## src/rtl/bsg_packet_len_pkg.sv

```systemverilog
// rtl/bsg_packet_len_pkg.sv - shared types and helpers for the packet length checker
package bsg_packet_len_pkg;

    // Packet framing state: waiting for a header beat, or inside a packet body
    typedef enum logic {
        e_header = 1'b0,
        e_body   = 1'b1
    } len_state_e;

    // Beat counter must hold max_beats+1 so an overlong packet saturates one past legal
    function automatic int beat_count_width_f(input int max_beats);
        return $clog2(max_beats + 2);
    endfunction

endpackage

```

## src/rtl/bsg_dff_reset_en.sv

```systemverilog
// rtl/bsg_dff_reset_en.sv - enabled register with synchronous active-high clear
module bsg_dff_reset_en #(
    parameter int width_p = 1
) (
    input  logic               clk_i,
    input  logic               reset_i,
    input  logic               en_i,
    input  logic [width_p-1:0] data_i,
    output logic [width_p-1:0] data_o
);

    logic [width_p-1:0] data_q;
    logic [width_p-1:0] data_d;

    // Hold unless enabled
    always_comb begin
        data_d = data_q;
        if (en_i) begin
            data_d = data_i;
        end
    end

    // State register with synchronous clear
    always_ff @(posedge clk_i) begin
        if (reset_i) begin
            data_q <= '0;
        end else begin
            data_q <= data_d;
        end
    end

    assign data_o = data_q;

endmodule

```

## src/rtl/bsg_packet_len_counter.sv

```systemverilog
// rtl/bsg_packet_len_counter.sv - saturating up-counter with load-to-1 and enable
module bsg_packet_len_counter #(
    parameter int                 width_p = 4,
    parameter logic [width_p-1:0] max_p   = '1
) (
    input  logic               clk_i,
    input  logic               reset_i,
    input  logic               load_i,
    input  logic               en_i,
    output logic [width_p-1:0] count_o
);

    logic [width_p-1:0] count_q;
    logic [width_p-1:0] count_d;

    // Load wins over increment; increment stops at max_p and never wraps
    always_comb begin
        count_d = count_q;
        if (load_i) begin
            count_d = width_p'(1);
        end else if (en_i && (count_q != max_p)) begin
            count_d = count_q + width_p'(1);
        end
    end

    // Count register with synchronous clear
    always_ff @(posedge clk_i) begin
        if (reset_i) begin
            count_q <= '0;
        end else begin
            count_q <= count_d;
        end
    end

    assign count_o = count_q;

endmodule

```

## src/rtl/bsg_packet_len_check.sv

```systemverilog
// rtl/bsg_packet_len_check.sv - per-packet declared-length checker with one-stage output register
module bsg_packet_len_check
    import bsg_packet_len_pkg::*;
#(
    parameter int width_p       = 16,
    parameter int len_width_p   = 8,
    parameter int max_beats_p   = 8,
    parameter int count_width_p = 16
) (
    input  logic                     clk_i,
    input  logic                     reset_i,
    input  logic [width_p-1:0]       data_i,
    input  logic                     v_i,
    input  logic                     last_i,
    output logic                     ready_o,
    output logic [width_p-1:0]       data_o,
    output logic                     v_o,
    output logic                     last_o,
    output logic                     error_o,
    input  logic                     ready_i,
    output logic [count_width_p-1:0] good_count_o,
    output logic [count_width_p-1:0] bad_count_o
);

    localparam int cnt_w_lp = beat_count_width_f(max_beats_p);
    localparam int cmp_w_lp = (len_width_p > cnt_w_lp) ? len_width_p : cnt_w_lp;
    localparam logic [cnt_w_lp-1:0] cnt_max_lp = cnt_w_lp'(max_beats_p + 1);

    len_state_e             state_q, state_d;
    logic [len_width_p-1:0] declared_len_q, declared_len_d;

    logic                   accept;
    logic                   beat_load;
    logic                   beat_en;
    logic [cnt_w_lp-1:0]    beat_count;
    logic [cnt_w_lp-1:0]    count_post;
    logic [len_width_p-1:0] cur_len;
    logic                   len_error;
    logic                   v_q;
    logic                   last_q;
    logic                   err_q;

    assign ready_o = ~v_o | ready_i;
    assign accept  = v_i & ready_o;

    // Framing FSM; also selects which length/count pair the error rule sees this beat
    always_comb begin
        state_d        = state_q;
        declared_len_d = declared_len_q;
        beat_load      = 1'b0;
        beat_en        = 1'b0;
        cur_len        = declared_len_q;
        count_post     = (beat_count == cnt_max_lp) ? beat_count : beat_count + cnt_w_lp'(1);
        case (state_q)
            e_header: begin
                cur_len    = data_i[len_width_p-1:0];
                count_post = cnt_w_lp'(1);
                if (accept) begin
                    declared_len_d = data_i[len_width_p-1:0];
                    beat_load      = 1'b1;
                    if (!last_i) begin
                        state_d = e_body;
                    end
                end
            end
            e_body: begin
                if (accept) begin
                    beat_en = 1'b1;
                    if (last_i) begin
                        state_d = e_header;
                    end
                end
            end
            default: state_d = e_header;
        endcase
    end

    // Zero length, over-max length, and count disagreement are all errors
    always_comb begin
        len_error = (cur_len == '0)
                  | (cmp_w_lp'(cur_len) > cmp_w_lp'(max_beats_p))
                  | (cmp_w_lp'(cur_len) != cmp_w_lp'(count_post));
    end

    // FSM and latched header length
    always_ff @(posedge clk_i) begin
        if (reset_i) begin
            state_q        <= e_header;
            declared_len_q <= '0;
        end else begin
            state_q        <= state_d;
            declared_len_q <= declared_len_d;
        end
    end

    bsg_packet_len_counter #(
        .width_p (cnt_w_lp),
        .max_p   (cnt_max_lp)
    ) beat_counter (
        .clk_i   (clk_i),
        .reset_i (reset_i),
        .load_i  (beat_load),
        .en_i    (beat_en),
        .count_o (beat_count)
    );

    // Statistics advance at input acceptance of the last beat
    bsg_packet_len_counter #(
        .width_p (count_width_p),
        .max_p   ({count_width_p{1'b1}})
    ) good_counter (
        .clk_i   (clk_i),
        .reset_i (reset_i),
        .load_i  (1'b0),
        .en_i    (accept & last_i & ~len_error),
        .count_o (good_count_o)
    );

    bsg_packet_len_counter #(
        .width_p (count_width_p),
        .max_p   ({count_width_p{1'b1}})
    ) bad_counter (
        .clk_i   (clk_i),
        .reset_i (reset_i),
        .load_i  (1'b0),
        .en_i    (accept & last_i & len_error),
        .count_o (bad_count_o)
    );

    // Valid bit reloads whenever the slot is free or being drained
    bsg_dff_reset_en #(
        .width_p (1)
    ) valid_reg (
        .clk_i   (clk_i),
        .reset_i (reset_i),
        .en_i    (ready_o),
        .data_i  (v_i),
        .data_o  (v_q)
    );

    // Payload only loads on an accepted beat so it holds steady under backpressure
    bsg_dff_reset_en #(
        .width_p (width_p + 2)
    ) payload_reg (
        .clk_i   (clk_i),
        .reset_i (reset_i),
        .en_i    (accept),
        .data_i  ({data_i, last_i, last_i & len_error}),
        .data_o  ({data_o, last_q, err_q})
    );

    assign v_o     = v_q;
    assign last_o  = last_q & v_q;
    assign error_o = err_q & v_q;

endmodule

```

## config.mk

```make
export PLATFORM = ihp-sg13g2
export DESIGN_NAME = bsg_packet_len_check
export DESIGN_NICKNAME = d
export VERILOG_FILES = /design/src/rtl/bsg_packet_len_pkg.sv /design/src/rtl/bsg_dff_reset_en.sv /design/src/rtl/bsg_packet_len_counter.sv /design/src/rtl/bsg_packet_len_check.sv
export SDC_FILE = /design/constraint.sdc
export NUM_CORES = 1
export LEC_CHECK = 0
export BUFFER_PORTS_ARGS = -buffer_cell sg13g2_buf_4
export CORE_MARGIN = 17
export CORE_UTILIZATION = 40
export CTS_CLUSTER_SIZE = 8
export DETAILED_ROUTE_END_ITERATION = 7
export GPL_TIMING_DRIVEN = 0
export SYNTH_ARGS = -nofsm -noshare
export SYNTH_HDL_FRONTEND = slang
export SYNTH_HIERARCHICAL = 1
export SYNTH_SLANG_ARGS = --single-unit
```

## constraint.sdc

```tcl
create_clock -name clk_i -period 2.75 [get_ports clk_i]
set_clock_uncertainty 0.1 [all_clocks]
set_input_delay 0.55 -clock clk_i [delete_from_list [all_inputs] [get_ports clk_i]]
set_output_delay 0.55 -clock clk_i [all_outputs]
set_load 0.05 [all_outputs]
```

==> flow_metrics.tcl, run 1 <==
set metrics [dict create \
    gp_congestion 0.521 \
    critPathKind "reg2reg" \
    crit_required_ns 2.86 \
    hold_start "declared_len_q[5]" \
    drc 0 \
    synthesis.area_sq_um 6440 \
    synth_commonest_cells "dfrbpq_1 (64), nand2_1 (42), a21oi_1 (40)" \
    htreeDepth 4 \
    violations "fanout limit" \
    cts_tree "built" \
    avgSynthCellArea_sq_um 16.9 \
    r2r-start "beat_counter/count_o[1]" \
    area_growth_pct 31.9 \
    place_ws_ns 0.212 \
    vias_per_cell 5.43 \
    io_pins 73 \
    n_antenna_cell 0 \
    cpPeakStageDelay_ns 0.20 \
    grt_overflow 0 \
    ys_types 37 \
    fmax_ghz 0.439 \
    final_core_util_pct 53.9 \
    clkTransAtPathRegs_ns 0.03 \
    die_h_um 161 \
    ant_nets 0 \
    irDropWorstVdd_uv 3200 \
    max-clock-path-buffers 2 \
    grt_pass1_wl_um 19800 \
    dpl-instance-area_sq_um 8100 \
    yosysSeqAreaShare_pct 48.7 \
    hold_viol_final 0 \
    firstDrtPassIters 6 \
    rsz0062_at_grt "false" \
    path_cells "buf_1 -> nand3_1 -> xnor2_1 -> nor4_1 -> or3_1 -> and4_1 -> and4_1 -> buf_8 -> and2_2 -> buf_8 -> buf_1 -> nand4_1 -> mux2_1" \
    holdBufCountCts 0 \
    dp_cells 538 \
    holdWs_ns 0.201 \
    critPathCaptureType "flip-flop" \
    fin_setup_tns_ns 0 \
    critPathMaxFanout 8 \
    synth_top_area_share_pct 48.7 \
    max_cap_violations 0 \
    period_needed_ns 2.28 \
    io_buffers 72 \
    synthTopCellsByArea "dfrbpq_1 (49%), a21oi_1 (5.6%), nand2_1 (4.7%)" \
    cp_slowest_cell "and4_1" \
    wire_per_inst_um 21.8 \
    start_kind "flip-flop" \
    power_density_nw_per_um2 257 \
    min_path_type "reg2reg" \
    num-nets-final 578 \
    worst_pin_slew_ns 0.284 \
    design_area_sq_um 8500 \
    design_power_total_mw 2.18 \
    grt_max_degree 17 \
    root_buffer "buf_4" \
    power.static_leakage_nw 504 \
    setup_ws_ns 0.471 \
    fin_crit_sh_pct 82.9 \
    final_cells 555 \
    die-area_sq_um 25900 \
    num_rows 33 \
    hpwl_um 9510 \
    critical_path.startpoint "beat_counter/count_o[1]" \
    clk_latency_ns 0.33 \
    synth_flop_cell "dfrbpq_1" \
    status "finished with violations" \
    synth_most_common_cell "dfrbpq_1" \
    setup_viol 0 \
    yosys.area.top_type "dfrbpq_1" \
    cts-buffers-inserted 17 \
    yosysWarnings 8 \
    num_vias 3016 \
    tap_cells 0 \
    grt_pass1_vias 3160 \
    critPathTopFamily "simple AND/OR/NAND/NOR gates" \
    syn-instance-count 381 \
    layout-drive-gt1-share_pct 22.3 \
    crit_arrival_ns 2.39 \
    fanout_violations 1 \
    drt_iter0_drc 180 \
    ctsResizeCount 0 \
    cts_setup_buffers 0 \
    core-area_sq_um 15700 \
    die_w_um 161 \
    maxSlewViolCount 0 \
    drt-total-wl_um 12100 \
    track_usage_pct 6.68 \
    antenna_found_initial 0 \
    synth-seq-cells 64 \
    slew_headroom_pct 88.7 \
    cts_sinks 64 \
    cp_num_buf_inv 4 \
    start_util_pct 40.9 \
]
==> metal layers <==
layer	up-vias	routed length, um	part of all wire, %	global-route usage, %
Metal4	2	147	1.2	0
Metal5	-	2	0.016	0
Metal2	1306	6530	54	16.7
Metal3	46	5440	45	10.7
Metal1	1662	-	-	-
==> flip-flops by register name, summed over array words and instances (netlist names) <==
register,cells
payload_reg/data_o,18
bad_counter/count_o,16
good_counter/count_o,16
declared_len_q,8
beat_counter/count_o,4
state_q,1
valid_reg/data_o,1
==> power by group <==
part	switching (mW)	internal [mW]
Clock	0.259	0.438
Combinational	0.0997	0.0773
Sequential	0.0137	1.29
==> final cells by class <==
type                    instances  area, sq um
tie cells                      72          523
flip-flops and latches         64         3140
inverters                      13         74.4
fillers                       903         7250
repair buffers                 92         1190
plain buffers                  14          314
multi-input cells             283         2870
clock buffers                  17          392
==> cell usage in the layout, fill, tap and decap left out, types with 8 or more instances in the layout <==
cell      Yosys  layout
a21oi_1      40      40
a21oi_2      13      13
and2_1       28      28
and4_1        9       9
buf_1         3      23
buf_4         2      75
buf_8         5      21
dfrbpq_1     64      64
inv_1        11      11
mux2_1       12      12
nand2_1      42      42
nand2b_1     24      24
nand3_1      14      14
nand4_1      13      13
nor2_1       17      17
nor3_1       15      15
o21ai_1      17      17
tiehi         6      64
tielo         1       8
==> cell families (layout without fill, tap and decap cells) <==
| group | Yosys count | in the layout | share of synthesized area, % |
|---|---|---|---|
| other cells | 7 | 72 | 0.789 |
| compound gates | 74 | 74 | 11.8 |
| buf+inv | 27 | 136 | 6.03 |
| flops | 64 | 64 | 48.7 |
| xor+xnor | 6 | 6 | 1.35 |
| mux | 12 | 12 | 3.38 |
| simple gates | 191 | 191 | 28.0 |
==> worst register-to-register path, stage delays in order (launching register included) <==
cell	delay [ns]
dfrbpq_1	0.19
buf_1	0.17
nand3_1	0.12
xnor2_1	0.13
nor4_1	0.14
or3_1	0.14
and4_1	0.20
and4_1	0.19
buf_8	0.09
and2_2	0.10
buf_8	0.07
buf_1	0.17
nand4_1	0.17
mux2_1	0.16
==> final timing paths <==
| path | end | slack [ns] | depth (start not counted) |
|---|---|---|---|
| worst max-delay path | good_counter/count_o[9] | 0.47 | 13 |
| worst min-delay path | declared_len_q[5] | 0.20 | 2 |
| worst min register to register | declared_len_q[5] | 0.20 | 2 |
| worst max register to register | good_counter/count_o[9] | 0.47 | 13 |
(Power assumes the default switching activity.)
==> run 2, diff against run 1 <==
Clock period 2.75 ns to 1.98 ns, I/O delays scaled along.
==> run 2 against run 1 <==
Net effect: the flow still finishes with violations (fanout limit); highest routed layer is now Metal4; cell count grew 3.6%; die area stayed put; utilization up 1.6 points; non-clock buffer count increased by 20; first-iteration DRC count down 13%; global-route usage up 0.21 points; sequential share of layout area decreased by 0.97 points; largest cell class unchanged; register-to-register slack got worse by 0.40 ns; setup slack got worse by 0.40 ns; combinational power up 47%.
==> flow_metrics.tcl, run 2 (same netlist as run 1, synthesis figures left out) <==
set metrics [dict create \
    hpwl_um 9720 \
    cts-buffers-inserted 17 \
    critPathKind "reg2reg" \
    clk_latency_ns 0.32 \
    drt_iter0_drc 156 \
    die-area_sq_um 25900 \
    cts_tree "built" \
    setup_ws_ns 0.0739 \
    max_cap_violations 0 \
    metal4_length_um 164 \
    min_path_type "in2reg" \
    drt-total-wl_um 12600 \
    design_power_total_mw 3.04 \
    n_antenna_cell 0 \
    metal2Wirelength_um 6960 \
    irDropWorstVdd_uv 7760 \
    switching_share_pct 17.1 \
    fillers 882 \
    internal_power_mw 2.52 \
    root_buffer "buf_4" \
    worst_pin_slew_ns 0.294 \
    grt_max_degree 17 \
    critPathMaxFanout 8 \
    slew_headroom_pct 88.3 \
    p_switching_mw 0.521 \
    sequentialPowerShare_pct 59.8 \
    rsz0062_at_grt "true" \
    gp_congestion 0.504 \
    clkTransAtPathRegs_ns 0.03 \
    p_clk_share_pct 31.7 \
    power_density_nw_per_um2 347 \
    fanout_violations 1 \
    largest_reg_flops 18 \
    num-nets-final 598 \
    final_cell_mix "buf_4 (76), tiehi (64), dfrbpq_1 (59)" \
    place_ws_ns -0.397 \
    cts_sinks 64 \
    power.static_leakage_nw 493 \
    die_w_um 161 \
    start_util_pct 40.9 \
    num_rows 33 \
    htreeDepth 4 \
    grt_pass1_wl_um 20500 \
    io_pins 73 \
    fmax_ghz 0.525 \
    metal3WireLength_um 5440 \
    setup_viol 0 \
    grt_pass1_vias 3198 \
    firstDrtPassIters 4 \
    area_growth_pct 35.8 \
    grt_overflow 0 \
    track_usage_pct 6.89 \
    hold_viol_final 0 \
    cpPeakStageDelay_ns 0.22 \
    fin_crit_sh_pct 96.3 \
    ant_nets 0 \
    period_needed_ns 1.91 \
    path_cells "xnor2_1 -> mux2_1 -> a221oi_1 -> nor4_2 -> and4_1 -> and4_1 -> and2_2 -> buf_8 -> nand4_1 -> mux2_1" \
    p_comb_share_pct 8.6 \
    drc 0 \
    crit_arrival_ns 2.01 \
    holdBufCountCts 0 \
    max-clock-path-buffers 2 \
    maxSlewViolCount 0 \
    vias_per_cell 5.33 \
    status "finished with violations" \
    num_vias 3063 \
    crit_required_ns 2.09 \
    die_h_um 161 \
    holdWs_ns 0.145 \
    wire_per_inst_um 21.8 \
    final_core_util_pct 55.6 \
    layout-drive-gt1-share_pct 24.2 \
    tap_cells 0 \
    cp_slowest_cell "and4_1" \
    critPathCaptureType "flip-flop" \
    core-area_sq_um 15700 \
    io_buffers 72 \
    final_common_cell "buf_4" \
    antenna_found_initial 0 \
    start_kind "flip-flop" \
    violations "fanout limit" \
]
[run 2: cell count changes in the layout (fill, tap and decap cells not counted), moves of 3 or more]
cell,before,now
buf_1,23,40
dfrbpq_1,64,59
dfrbpq_2,0,5
nor4_1,5,2
nor4_2,1,4
[run 2: critical path, delay by kind of cell, from the launching register on]
family	cells	cell delay, ns
AOI/OAI and AO/OA	1	0.09
buffers and inverters	1	0.08
muxes	2	0.32
DFF	1	0.20
and+or+nand+nor	5	0.88
xor gates and xnor gates	1	0.13
[run 2: path summary, 6_finish.rpt]
check	slack [ns]	start	depth (start not counted)	to
setup / recovery	0.07	beat_counter/count_o[2]	10	good_counter/count_o[10]
hold / removal	0.15	data_i[13]	3	payload_reg/data_o[15]
setup reg to reg	0.07	beat_counter/count_o[2]	10	good_counter/count_o[10]
hold reg to reg	0.21	payload_reg/data_o[0]	2	payload_reg/data_o[0]
[run 2: power groups by stage]
stage	Combinational, mW	Sequential (mW)	Clock [mW]
6_report	0.261	1.82	0.963
4_1_cts	0.259	1.82	0.992
5_1_grt	0.285	1.82	1.05
3_5_place_dp	0.248	1.83	0
3_3_place_gp	0.232	1.83	0
2_1_floorplan	0.119	1.86	0
[run 2: per-layer routing]
metal	track usage, %	part of all wire [%]	vias to the layer above
Metal1	-	-	1702
Metal2	17.8	55	1330
Metal3	10.6	43	31
Metal4	0	1.3	0
Metal5	0	0	-
[run 2: metrics by stage]
stage               setup TNS (ns)  instance area [sq um]  std cells
global placement             -1.46                   7960        518
finish                           0                   8750        575
global route                -0.135                   8750        575
detailed placement           -4.01                   8110        538
CTS                              0                   8660        563
floorplan                        0                   6920        446
[run 2: timing repair]
| item | CTS | global route |
|---|---|---|
| setup buffers | 9 | 15 |
| pin swaps | 13 | 14 |
| gates resized for setup | 21 | 8 |
| endpoints found under the setup margin | 17 | 17 |
[run 2: final cells by class]
type	count	area (sq um)	share of cell area [%]
buffer	11	249	2.84
clock buffer	17	392	4.48
inverter	13	78.0	0.892
multi-input combinational	283	2920	33.4
sequential	64	3140	35.9
tie	72	523	5.97
timing repair buffer	115	1440	16.5
